**config.mk**
```make
export PLATFORM = asap7
export DESIGN_NAME = alarm_scheduler
export DESIGN_NICKNAME = d
export VERILOG_FILES = /design/src/rtl/alarm_scheduler.sv
export SDC_FILE = /design/constraint.sdc
export NUM_CORES = 1
export LEC_CHECK = 0
export BUFFER_PORTS_ARGS = -buffer_cell BUFx2_ASAP7_75t_R
export CAP_MARGIN = 20
export CORE_MARGIN = 1
export CORE_UTILIZATION = 35
export CORNER = WC
export DETAILED_ROUTE_END_ITERATION = 10
export SYNTH_ARGS = -nofsm -noshare
export SYNTH_HDL_FRONTEND = slang
export SYNTH_SLANG_ARGS = --single-unit
```
**constraint.sdc**
```tcl
# times in ps, capacitances in fF
create_clock -name clk -period 880 [get_ports clk]
set_input_delay 176 -clock clk [delete_from_list [all_inputs] [get_ports clk]]
set_output_delay 176 -clock clk [all_outputs]
set_load 1 [all_outputs]
```
**src/rtl/alarm_scheduler.sv**
```systemverilog
// Multi-slot alarm scheduler: per-slot one-shot or periodic alarms matched on
// equality against cur_time, delivered one at a time through a valid/ready stage.
module alarm_scheduler #(
  parameter  int N_SLOTS = 4,
  parameter  int TW      = 16,
  localparam int IW      = (N_SLOTS > 1) ? $clog2(N_SLOTS) : 1
) (
  input  logic               clk,
  input  logic               rst_n,
  input  logic [TW-1:0]      cur_time,
  input  logic               cfg_en,
  input  logic [IW-1:0]      cfg_idx,
  input  logic               cfg_arm,
  input  logic [TW-1:0]      cfg_time,
  input  logic [TW-1:0]      cfg_period,
  output logic               evt_valid,
  input  logic               evt_ready,
  output logic [IW-1:0]      evt_idx,
  output logic [TW-1:0]      evt_time,
  output logic [N_SLOTS-1:0] armed,
  output logic [N_SLOTS-1:0] missed
);

  logic [N_SLOTS-1:0] armed_q, armed_d;
  logic [N_SLOTS-1:0] pending_q, pending_d;
  logic [N_SLOTS-1:0] missed_q, missed_d;
  logic [TW-1:0]      target_q [N_SLOTS];
  logic [TW-1:0]      target_d [N_SLOTS];
  logic [TW-1:0]      period_q [N_SLOTS];
  logic [TW-1:0]      period_d [N_SLOTS];
  logic [TW-1:0]      pend_time_q [N_SLOTS];
  logic [TW-1:0]      pend_time_d [N_SLOTS];

  logic               evt_valid_q, evt_valid_d;
  logic [IW-1:0]      evt_idx_q, evt_idx_d;
  logic [TW-1:0]      evt_time_q, evt_time_d;

  logic [N_SLOTS-1:0] match;
  logic               load;
  logic               found;
  logic [IW-1:0]      sel;

  // A match acts on the same edge it is seen, so a one-shot is disarmed before
  // cur_time can match it a second time.
  genvar gi;
  generate
    for (gi = 0; gi < N_SLOTS; gi++) begin : g_match
      assign match[gi] = armed_q[gi] && (cur_time == target_q[gi]);
    end
  endgenerate

  always_comb begin
    armed_d     = armed_q;
    pending_d   = pending_q;
    missed_d    = missed_q;
    target_d    = target_q;
    period_d    = period_q;
    pend_time_d = pend_time_q;
    evt_valid_d = evt_valid_q;
    evt_idx_d   = evt_idx_q;
    evt_time_d  = evt_time_q;
    found       = 1'b0;
    sel         = '0;

    for (int i = N_SLOTS - 1; i >= 0; i--) begin
      if (pending_q[i]) begin
        found = 1'b1;
        sel   = IW'(i);
      end
    end

    load = !evt_valid_q || evt_ready;
    if (load) begin
      evt_valid_d = found;
      if (found) begin
        evt_idx_d  = sel;
        evt_time_d = pend_time_q[sel];
      end
    end

    for (int i = 0; i < N_SLOTS; i++) begin
      if (load && found && (sel == IW'(i))) begin
        pending_d[i] = 1'b0;
      end
      if (cfg_en && (cfg_idx == IW'(i))) begin
        // Configuration wins over a same-cycle match on this slot.
        if (cfg_arm) begin
          armed_d[i]  = 1'b1;
          target_d[i] = cfg_time;
          period_d[i] = cfg_period;
        end else begin
          armed_d[i]   = 1'b0;
          pending_d[i] = 1'b0;
          missed_d[i]  = 1'b0;
        end
      end else if (match[i]) begin
        if (pending_d[i]) begin
          missed_d[i] = 1'b1;
        end else begin
          pending_d[i]   = 1'b1;
          pend_time_d[i] = target_q[i];
        end
        if (period_q[i] != '0) begin
          target_d[i] = target_q[i] + period_q[i];
        end else begin
          armed_d[i] = 1'b0;
        end
      end
    end
  end

  always_ff @(posedge clk or negedge rst_n) begin
    if (!rst_n) begin
      armed_q     <= '0;
      pending_q   <= '0;
      missed_q    <= '0;
      evt_valid_q <= 1'b0;
      evt_idx_q   <= '0;
      evt_time_q  <= '0;
      for (int i = 0; i < N_SLOTS; i++) begin
        target_q[i]    <= '0;
        period_q[i]    <= '0;
        pend_time_q[i] <= '0;
      end
    end else begin
      armed_q     <= armed_d;
      pending_q   <= pending_d;
      missed_q    <= missed_d;
      evt_valid_q <= evt_valid_d;
      evt_idx_q   <= evt_idx_d;
      evt_time_q  <= evt_time_d;
      for (int i = 0; i < N_SLOTS; i++) begin
        target_q[i]    <= target_d[i];
        period_q[i]    <= period_d[i];
        pend_time_q[i] <= pend_time_d[i];
      end
    end
  end

  assign evt_valid = evt_valid_q;
  assign evt_idx   = evt_idx_q;
  assign evt_time  = evt_time_q;
  assign armed     = armed_q;
  assign missed    = missed_q;

endmodule

```
Yosys cells after proc, flatten, opt, wreduce, memory -nomap -nowiden:

Cells that the tools add are included.

* register bits: 223
* input port bits: 55
* output and inout bits: 27

* $add $sub $neg: 4
* magnitude comparators: 1
* equality and inequality tests: 22
* multiplexer cells: 66
* bitwise logic cells: 9
* reduce and logical (&&, ||, !) cells: 54

Operators with widths (count)
* $mux 16: 15
* $add 16x16->16: 4
* $eq 16x16->1: 4
* $reduce_bool 16->1: 4
* $mux 1: 46
* $reduce_and 3->1: 12
* $bmux 16 s2: 1
* $ne 2x2->1 const B: 12
* $reduce_bool 2->1: 12
* $reduce_and 2->1: 9
* $logic_and 1x1->1: 13
* $eq 2x2->1 const B: 4
* $mux 2: 4
* $not 1->1: 8
* $eq 2x1->1 const B: 2
* $logic_not 2->1: 2
* $ge 3x3->1 const B: 1
* $not 2->3: 1
* $logic_not 1->1: 1
* $logic_or 1x1->1: 1

Depth between registers and ports, before layout:

Gate-level depths: netlist (run 1).

* word-level depth: 10
* depth in mapped cells: 11

Worst setup path before layout (run 1):

No wires, ideal clock.

* kind: in2reg
* start point: in cur_time[3]
* end point: reg pend_time_q[45] (netlist name)
* setup time: 34.2 ps
* data arrival time: 590.8 ps
* data required time: 845.8 ps
* slack: 255.0 ps
* stages: 10
* cell sequence: BUFx2 > XNOR2x1 > OR3x1 > OR5x1 > OR3x2 > OR2x2 > BUFx6f > BUFx12f > NAND2x1 > OA21x2

* word-level cells in the longest chain between the ends: 3

RTL lines
* start, declared: line 10 `input logic [TW-1:0] cur_time,`
* $eq 16x16->1: line 48 `assign match[gi] = armed_q[gi] && (cur_time == target_q[gi]);`
* $logic_and 1x1->1: line 48
* $reduce_and 3->1 (no source line)
* end signal, assigned by index: line 135 `pend_time_q[i] <= pend_time_d[i];`
* end, declared: line 31 `logic [TW-1:0] pend_time_q [N_SLOTS];`

No other way between the ends.
A chain may end at the register's enable or synchronous reset.

Worst setup path after layout (run 1):

* start point: reg target_q[54] (netlist name)
* end point: reg pend_time_q[51] (netlist name)

* word-level cells in the longest chain between the ends: 3

RTL lines
* start, declared: line 27 `logic [TW-1:0] target_q [N_SLOTS];`
* start signal, assigned by index: line 133 `target_q[i] <= target_d[i];`
* $eq 16x16->1: line 48
* $logic_and 1x1->1: line 48
* $reduce_and 3->1 (no source line)

No other way between the ends.

==> impl_metrics.env, run 1 <==
export IMPL_die_x_um=28.4
export IMPL_core_um2=692
export IMPL_crit_arrival_ps=721
export IMPL_finalClockSkew_ps=13.1
export IMPL_grt_use_total_pct=9.81
export IMPL_clock_latency_ps=124
export IMPL_synth_ff_type="DFFASRHQNx1"
export IMPL_clockBufferDepth=3
export IMPL_fmax_mhz=1560
export IMPL_synth_area_leaders="DFFASRHQNx1, XOR2x2, NAND2x1"
export IMPL_synthesis_instances=1776
export IMPL_slew_headroom_pct=6.51
export IMPL_leakagePower_uw=2.53
export IMPL_drt_wl_total_mm=6.78
export IMPL_multi_input_area_um2=142
export IMPL_rsz0062_at_grt="false"
export IMPL_synth_largest_area_cell="DFFASRHQNx1"
export IMPL_worstMarginPinSlew_ps=299
export IMPL_final_antenna_net_count=0
export IMPL_cts_setup_buffers=0
export IMPL_maxCapViolations=0
export IMPL_hold_buffers=0
export IMPL_yosys_register_bits=223
export IMPL_vias=17900
export IMPL_drt_drc_violations_left=0
export IMPL_ir_drop_mv=1.44
export IMPL_clock_sinks=223
export IMPL_synth_area_um2=245
export IMPL_report_final_slew_viol_count=0
export IMPL_htreeDepth=1
export IMPL_cts_buffers=16
export IMPL_avgViaCountPerCell=8.11
export IMPL_ioPinCount=82
export IMPL_syn2layout_area_growth_pct=7.37
export IMPL_required_ps=960
export IMPL_fin_nets=2012
export IMPL_r2r_cells=7
export IMPL_ys_seq_area_share_pct=34.5
export IMPL_grt_pass1_vias=15300
export IMPL_setup_violations=0
export IMPL_rrSetupSlack_ps=239
export IMPL_r2r_end="pend_time_q[51]$_DFFE_PN0P_"
export IMPL_grt_pass1_wl_mm=9.64
export IMPL_setup_tns_ps=0
export IMPL_worst_path_max_fanout=24
export IMPL_dieArea_um2=809
export IMPL_drive_above_1_share_pct=33.7
export IMPL_start_util_pct=35.4
export IMPL_port_buffers=81
export IMPL_dp_slack_ps=194
export IMPL_ys_async_sr_fraction_pct=100
export IMPL_fill_cells=3282
export IMPL_antenna_diode_count=0
export IMPL_overflow=0
export IMPL_first_pass_iters=4
export IMPL_min_period_over_period_pct=72.8
export IMPL_die_h_um=28.4
export IMPL_cts_root_buffer="BUFx8"
export IMPL_hold_viol_final=0
export IMPL_clkTransAtPathRegs_ps=21
export IMPL_power_density_nw_per_um2=4860
export IMPL_gp_congestion=0.626
export IMPL_period_minus_slack_ps=641
export IMPL_yosysWarnings=1
export IMPL_end_kind="flip-flop"
export IMPL_post_cts_resized=0
export IMPL_setup_slack_ps=239
export IMPL_worstSetupPathType="reg2reg"
export IMPL_dp_hpwl_mm=5.25
export IMPL_avgSynthCellArea_um2=0.138
export IMPL_tritoncts="built"
export IMPL_wire_per_inst_um=3.07
export IMPL_status="completed"
export IMPL_synth_top_area_share_pct=34.5
export IMPL_yosysUniqueCellTypes=49
export IMPL_crit_path_start_kind="flip-flop"
export IMPL_netlist_top_cells_count="DFFASRHQNx1, NAND2x1, BUFx2"
export IMPL_drt_initial_drc_count=544
export IMPL_grt_max_degree=92
export IMPL_ff_latch_area_um2=84.5
export IMPL_num_rows=97
export IMPL_timing_rr_start="target_q[54]$_DFFE_PN0P_"
export IMPL_min_delay_path_class="in2async"
export IMPL_yosysMostFrequentCell="DFFASRHQNx1"
-- cells in the final DEF (no fill, tap or decap), types with 6 or more instances in the layout --
| master | instances |
|---|---|
| BUFx8 | 6 |
| OAI21x1 | 35 |
| OR5x1 | 7 |
| AND3x1 | 43 |
| XNOR2x1 | 7 |
| AND4x1 | 39 |
| INVx1 | 130 |
| BUFx2 | 96 |
| MAJx2 | 33 |
| AO221x1 | 8 |
| XNOR2x2 | 52 |
| AO32x1 | 15 |
| AO22x1 | 20 |
| AOI221x1 | 7 |
| AOI22x1 | 13 |
| AND5x1 | 12 |
| OR2x2 | 42 |
| OA222x2 | 6 |
| OA31x2 | 8 |
| OR4x1 | 15 |
| OAI22x1 | 24 |
| OR3x1 | 40 |
| NOR3x1 | 10 |
| AO21x1 | 118 |
| BUFx16f | 14 |
| OA22x2 | 21 |
| NOR2x1 | 85 |
| AOI21x1 | 45 |
| AND2x2 | 70 |
| OA21x2 | 130 |
| NAND2x1 | 168 |
| TIEHIx1 | 223 |
| XOR2x2 | 95 |
| DFFASRHQNx1 | 223 |
| OA211x2 | 61 |
-- flip-flops by register name, indices dropped and copies added, names as in the netlist --
name         cells
pend_time_q     64
period_q        64
target_q        64
evt_time        16
armed            4
missed           4
pending_q        4
evt_idx          2
evt_valid        1
-- stage by stage --
stage / instance area [um2] / power [uW] / cells / hold WS (ps) / utilization (%)
3_3_place_gp: 256 / 1070 / 2177 / 103 / 37.1
6_report: 263 / 1280 / 2206 / 81.2 / 38.0
2_1_floorplan: 255 / 998 / 1998 / 80.1 / -
5_1_grt: 263 / 1320 / 2206 / 76.7 / 38.0
4_1_cts: 262 / 1270 / 2205 / 80.6 / 38.0
3_5_place_dp: 256 / 1070 / 2177 / 103 / 37.1
-- power breakdown --
group          switching [uW]  internal [uW]  leakage (uW)
Clock                    89.5            108         0.129
Sequential                127            280         0.558
Combinational             289            382          1.84
-- logic make-up after synthesis --
| kind of cell | count (synthesis) | synth area share (%) |
|---|---|---|
| and+or+nand+nor | 541 | 20.5 |
| AOI/OAI and AO/OA | 528 | 25.2 |
| buffers and inverters | 292 | 7.55 |
| DFF | 223 | 34.5 |
| xor gates and xnor gates | 154 | 10.1 |
| adders and majority gates | 37 | 2.10 |
| other | 1 | 0.0179 |
-- final cells by class --
type / count / share of cell area, %
clock inverters: 6 / 0.189
multi-input cells: 1260 / 53.9
well taps: 243 / 2.70
clock buffers: 22 / 2.17
tie cells: 223 / 3.71
flip-flops and latches: 223 / 32.2
repair buffers: 99 / 2.97
inverters: 130 / 2.16
-- worst max path at each step --
stage                                        start                           to  slack [ps]  cells after the start
after CTS                 target_q[54]$_DFFE_PN0P_  pend_time_q[54]$_DFFE_PN0P_         250                      7
after global routing      target_q[54]$_DFFE_PN0P_  pend_time_q[54]$_DFFE_PN0P_         223                      7
final                     target_q[54]$_DFFE_PN0P_  pend_time_q[51]$_DFFE_PN0P_         239                      7
after global placement                cur_time[10]  pend_time_q[37]$_DFFE_PN0P_         196                      8
after detailed placement              cur_time[10]  pend_time_q[37]$_DFFE_PN0P_         194                      8
after floorplan                        cur_time[3]  pend_time_q[45]$_DFFE_PN0P_         255                     10
-- routing by layer --
metal	vias to the layer above	GRT usage, %	wire length, um
M1	6230	-	-
M2	10300	24.6	2660
M3	1211	19.3	3200
M4	108	2.32	722
M5	0	1.76	196
M6	0	0	0
M7	-	0	0
-- worst max-delay path: stages (launching register included) --
cell	delay (ps)
DFFASRHQNx1	163
OR2x2	66
AND5x1	67
AND2x2	37
AND3x1	57
OAI21x1	108
AND2x2	73
AOI21x1	20
Note: power is estimated with default switching activity, not from simulation.
==> run 2, diff against run 1 <==
clock period = 640 ps   (was 880 ps; I/O delays follow)
==> run 2 against run 1 <==
  * Clock skew decreased by 1.2 ps
  * Largest power group unchanged
  * Clock power grew 48%
  * Sequential share of layout area fell by 0.74 points
  * Maximum frequency rose by 8.8%
  * Global-route usage increased by 0.20 points
  * Count of clock-buffer cells in the layout grew 6
  * Via count rose by 2.2%
  * Critical path type unchanged
==> impl_metrics.env, run 2 (synthesis gave the netlist of run 1 again) <==
export IMPL_min_delay_path_class="in2async"
export IMPL_worstMarginPinSlew_ps=234
export IMPL_required_ps=726
export IMPL_setup_violations=0
export IMPL_drt_initial_drc_count=502
export IMPL_avgViaCountPerCell=8.02
export IMPL_maxCapViolations=0
export IMPL_gp_congestion=0.619
export IMPL_grt_pass1_vias=15600
export IMPL_clock_sinks=223
export IMPL_setup_slack_ps=51.2
export IMPL_rrSetupSlack_ps=51
export IMPL_crit_path_start_kind="flip-flop"
export IMPL_end_kind="flip-flop"
export IMPL_core_um2=692
export IMPL_hold_viol_final=0
export IMPL_grt_max_degree=77
export IMPL_antenna_diode_count=0
export IMPL_first_pass_iters=4
export IMPL_htreeDepth=1
export IMPL_dieArea_um2=809
export IMPL_ir_drop_mv=2.03
export IMPL_p_comb_share_pct=55.5
export IMPL_top_regs="pend_time_q x64, period_q x64, target_q x64"
export IMPL_clockBufferDepth=3
export IMPL_ioPinCount=82
export IMPL_r2r_end="target_q[44]$_DFFE_PN0P_"
export IMPL_tritoncts="built"
export IMPL_grt_pass1_wl_mm=9.79
export IMPL_syn2layout_area_growth_pct=9.89
export IMPL_endpoint="target_q[44]$_DFFE_PN0P_"
export IMPL_report_final_slew_viol_count=0
export IMPL_post_cts_resized=0
export IMPL_dp_hpwl_mm=5.42
export IMPL_wire_per_inst_um=3.04
export IMPL_port_buffers=81
export IMPL_power_density_nw_per_um2=6700
export IMPL_internal_power_uw=1100
export IMPL_die_x_um=28.4
export IMPL_setup_tns_ps=0
export IMPL_p_sw_uw=699
export IMPL_timing_rr_start="target_q[36]$_DFFE_PN0P_"
export IMPL_crit_arrival_ps=675
export IMPL_rsz0062_at_grt="false"
export IMPL_fill_cells=3370
export IMPL_clkTransAtPathRegs_ps=24
export IMPL_p_seq_share_pct=28.2
export IMPL_clock_power_share_pct=16.3
export IMPL_dp_slack_ps=27.3
export IMPL_period_minus_slack_ps=589
export IMPL_crit_path_start="target_q[36]$_DFFE_PN0P_"
export IMPL_vias=18300
export IMPL_final_antenna_net_count=0
export IMPL_multi_input_area_um2=142
export IMPL_slew_headroom_pct=26.8
export IMPL_finalClockSkew_ps=11.9
export IMPL_r2r_cells=8
export IMPL_cts_setup_buffers=0
export IMPL_fin_nets=2086
export IMPL_worstSetupPathType="reg2reg"
export IMPL_swShare_pct=38.8
export IMPL_hold_buffers=0
export IMPL_min_period_over_period_pct=92.0
export IMPL_num_rows=97
export IMPL_clock_latency_ps=123
export IMPL_cts_root_buffer="BUFx8"
export IMPL_status="completed"
export IMPL_grt_use_total_pct=10.0
export IMPL_cts_buffers=16
export IMPL_die_h_um=28.4
export IMPL_ff_latch_area_um2=84.5
export IMPL_leakagePower_uw=2.64
export IMPL_drt_wl_total_mm=6.92
export IMPL_worst_path_max_fanout=5
export IMPL_start_util_pct=35.4
export IMPL_overflow=0
export IMPL_fmax_mhz=1700
export IMPL_drt_drc_violations_left=0
export IMPL_drive_above_1_share_pct=36.1
export IMPL_most_common_layout_cells="DFFASRHQNx1, TIEHIx1, NAND2x1, BUFx2"
==> run 2: changes by cell type in the layout (fill, tap and decap cells not counted), moves of 4 or more <==
cell / before / now
BUFx6f: 1 / 5
INVx3: 4 / 0
BUFx2: 96 / 160
BUFx5: 1 / 5
==> run 2: power by group through the flow <==
stage               clock [uW]  combinational, uW  sequential, uW
global route               305               1040             514
floorplan                    0                934             438
global placement             0                982             511
CTS                        296                994             506
detailed placement           0                991             512
finish                     293               1000             509
==> run 2: per-layer routing <==
metal,track usage (%),wire [um],vias up
M7,0,0,-
M6,0,11,0
M5,1.26,137,4
M4,2.86,812,105
M3,19.9,3300,1279
M2,24.9,2660,10500
M1,-,-,6379
==> run 2: through the flow <==
step | power (uW) | utilization (%) | cell area (um2) | hold WS (ps) | cells
after detailed placement | 1500 | 37.9 | 262 | 95.0 | 2252
after global routing | 1860 | 38.9 | 269 | 7.73 | 2280
after CTS | 1800 | 38.9 | 269 | 9.26 | 2280
after global placement | 1490 | 37.9 | 262 | 96.2 | 2252
final | 1800 | 38.9 | 269 | 9.71 | 2280
after floorplan | 1370 | - | 255 | 80.1 | 1998
==> run 2: cell type report <==
class | count | share of cell area [%]
timing repair buffer | 173 | 4.96
inverter | 130 | 2.11
sequential | 223 | 31.4
multi-input combinational | 1260 | 52.7
tap | 243 | 2.63
clock buffer | 28 | 2.55
tie | 223 | 3.63
==> run 2: how the worst min path moves through the flow <==
stage	from	endpoint	slack, ps	depth (start not counted)
6_report	rst_n	period_q[28]$_DFFE_PN0P_	10	1
5_1_grt	rst_n	period_q[28]$_DFFE_PN0P_	8	1
4_1_cts	rst_n	period_q[28]$_DFFE_PN0P_	9	1
3_5_place_dp	missed[1]$_DFFE_PN0P_	missed[1]$_DFFE_PN0P_	95	1
3_3_place_gp	missed[1]$_DFFE_PN0P_	missed[1]$_DFFE_PN0P_	96	1
2_1_floorplan	missed[1]$_DFFE_PN0P_	missed[1]$_DFFE_PN0P_	80	1
==> run 2: critical path: stages, from the launching register on <==
cell         delay (ps)
DFFASRHQNx1         120
BUFx2                61
XNOR2x2              61
OR4x1                71
OA221x2              63
OA211x2              54
XOR2x2               54
AO22x1               33
AO32x1               36
==> run 3, diff against run 2 <==
PLACE_DENSITY = 0.63   (was default)
clock period = 710 ps   (was 640 ps; I/O delays follow)
==> run 3 against run 2 <==
  * Register-to-register slack better by 44 ps
  * Setup slack gained 44 ps
  * Sequential share of layout area increased by 0.57 points
  * Global-route usage decreased by 0.25 points
  * First-iteration DRC count grew 15%
  * Hold slack improved by 28 ps
  * Non-clock buffer count down 47
  * Critical endpoint is now pend_time_q[41]$_DFFE_PN0P_
  * Largest power group unchanged
==> impl_metrics.env, run 3 (synthesis gave the netlist of run 1 again) <==
export IMPL_multi_input_area_um2=142
export IMPL_drt_wl_total_mm=6.75
export IMPL_drt_drc_violations_left=0
export IMPL_worstSetupPathType="reg2reg"
export IMPL_path_cells="XNOR2x1, OR4x1, OR5x1, OR3x2, OR2x2, AND2x2, AOI21x1"
export IMPL_required_ps=793
export IMPL_worst_path_max_fanout=26
export IMPL_top_regs="pend_time_q x64, period_q x64, target_q x64"
export IMPL_clock_power_share_pct=14.7
export IMPL_core_um2=692
export IMPL_grt_pass1_vias=15200
export IMPL_setup_slack_ps=94.9
export IMPL_wire_per_inst_um=3.03
export IMPL_cts_setup_buffers=0
export IMPL_p_seq_share_pct=30.5
export IMPL_crit_path_start="target_q[42]$_DFFE_PN0P_"
export IMPL_antenna_diode_count=0
export IMPL_p_sw_uw=629
export IMPL_port_buffers=81
export IMPL_postLayoutCoreUtil_pct=38.2
export IMPL_min_period_over_period_pct=86.6
export IMPL_drt_m2_wl_mm=2.56
export IMPL_tritoncts="built"
export IMPL_swShare_pct=39.7
export IMPL_hold_viol_final=0
export IMPL_clock_sinks=223
export IMPL_wl_m3_mm=3.22
export IMPL_setup_violations=0
export IMPL_fmax_mhz=1630
export IMPL_clkTransAtPathRegs_ps=23
export IMPL_dp_slack_ps=61.5
export IMPL_fin_nets=2038
export IMPL_leakagePower_uw=2.54
export IMPL_setup_tns_ps=0
export IMPL_clockBufferDepth=3
export IMPL_cts_buffers=15
export IMPL_vias=18100
export IMPL_cts_root_buffer="BUFx8"
export IMPL_crit_family="simple AND/OR/NAND/NOR gates"
export IMPL_post_cts_resized=0
export IMPL_power_density_nw_per_um2=5990
export IMPL_internal_power_uw=951
export IMPL_stdcell_area_um2=264
export IMPL_report_final_slew_viol_count=0
export IMPL_gp_congestion=0.622
export IMPL_crit_path_start_kind="flip-flop"
export IMPL_worstMarginPinSlew_ps=253
export IMPL_first_pass_iters=4
export IMPL_ioPinCount=82
export IMPL_dieArea_um2=809
export IMPL_most_common_layout_cells="DFFASRHQNx1, TIEHIx1, NAND2x1, OA21x2, INVx1"
export IMPL_clock_latency_ps=120
export IMPL_worst_path_max_delay_cell="DFFASRHQNx1"
export IMPL_grt_max_degree=71
export IMPL_die_x_um=28.4
export IMPL_slew_headroom_pct=21.0
export IMPL_dp_hpwl_mm=5.26
export IMPL_die_h_um=28.4
export IMPL_rsz0062_at_grt="false"
export IMPL_period_minus_slack_ps=615
export IMPL_placed_cell_area_um2=258
export IMPL_finalClockSkew_ps=11.9
export IMPL_final_antenna_net_count=0
export IMPL_start_util_pct=35.4
export IMPL_status="completed"
export IMPL_grt_pass1_wl_mm=9.58
export IMPL_dr_wl_m4_um=819
export IMPL_drive_above_1_share_pct=34.5
export IMPL_slowest_delay_ps=140
export IMPL_htreeDepth=1
export IMPL_avgViaCountPerCell=8.12
export IMPL_ir_drop_mv=2.16
export IMPL_overflow=0
export IMPL_path_buf_inv=0
export IMPL_end_kind="flip-flop"
export IMPL_grt_use_total_pct=9.76
export IMPL_ff_latch_area_um2=84.5
export IMPL_maxCapViolations=0
export IMPL_crit_arrival_ps=699
export IMPL_hold_buffers=0
export IMPL_fill_cells=3249
export IMPL_syn2layout_area_growth_pct=7.92
export IMPL_timing_rr_start="target_q[42]$_DFFE_PN0P_"
export IMPL_p_comb_share_pct=54.8
export IMPL_num_rows=97
export IMPL_drt_initial_drc_count=577
export IMPL_min_delay_path_class="in2async"
export IMPL_rrSetupSlack_ps=95
## run 3: cell count changes in the layout (fill, tap and decap cells not counted), sizes merged
| cell | delta |
|---|---|
| BUF | -54 |
| INV | +3 |
| CKINVDC | +1 |
## run 3: final cells by class
type / count / area share, %
clock buffers: 21 / 2.02
clock inverters: 4 / 0.221
inverters: 130 / 2.15
multi-input cells: 1260 / 53.7
flip-flops and latches: 223 / 32.0
well taps: 243 / 2.68
tie cells: 223 / 3.69
repair buffers: 126 / 3.58
## run 3: final timing paths
check                                               to  cells past startpoint
setup / recovery           pend_time_q[41]$_DFFE_PN0P_                      7
hold / removal                 evt_time[9]$_DFFE_PN0P_                      1
setup reg to reg           pend_time_q[41]$_DFFE_PN0P_                      7
hold reg to reg                  missed[1]$_DFFE_PN0P_                      1
max in group asynchronous     period_q[48]$_DFFE_PN0P_                      2
min in group clk               target_q[9]$_DFFE_PN0P_                      3
## run 3: metal layers
metal  up-vias  global-route usage, %  share of wire (%)
M1        6281                      -                  -
M2       10400                   24.6                 38
M3        1329                   19.3                 48
M4         115                   2.40                 12
M5           6                   1.38                2.2
M6           0                      0              0.074
M7           -                      0                  0
## run 3: power by group through the flow
stage	Combinational, uW	Clock (uW)	Sequential [uW]
6_report	867	232	483
5_1_grt	901	243	487
4_1_cts	861	233	479
3_5_place_dp	860	0	484
3_3_place_gp	852	0	483
2_1_floorplan	842	0	395
## run 3: through the flow
step / hold WS [ps] / instances / power, uW
floorplan: 80.1 / 1998 / 1240
global placement: 102 / 2205 / 1330
detailed placement: 99.1 / 2205 / 1340
CTS: 37.7 / 2230 / 1570
global route: 33.8 / 2230 / 1630
finish: 37.5 / 2230 / 1580
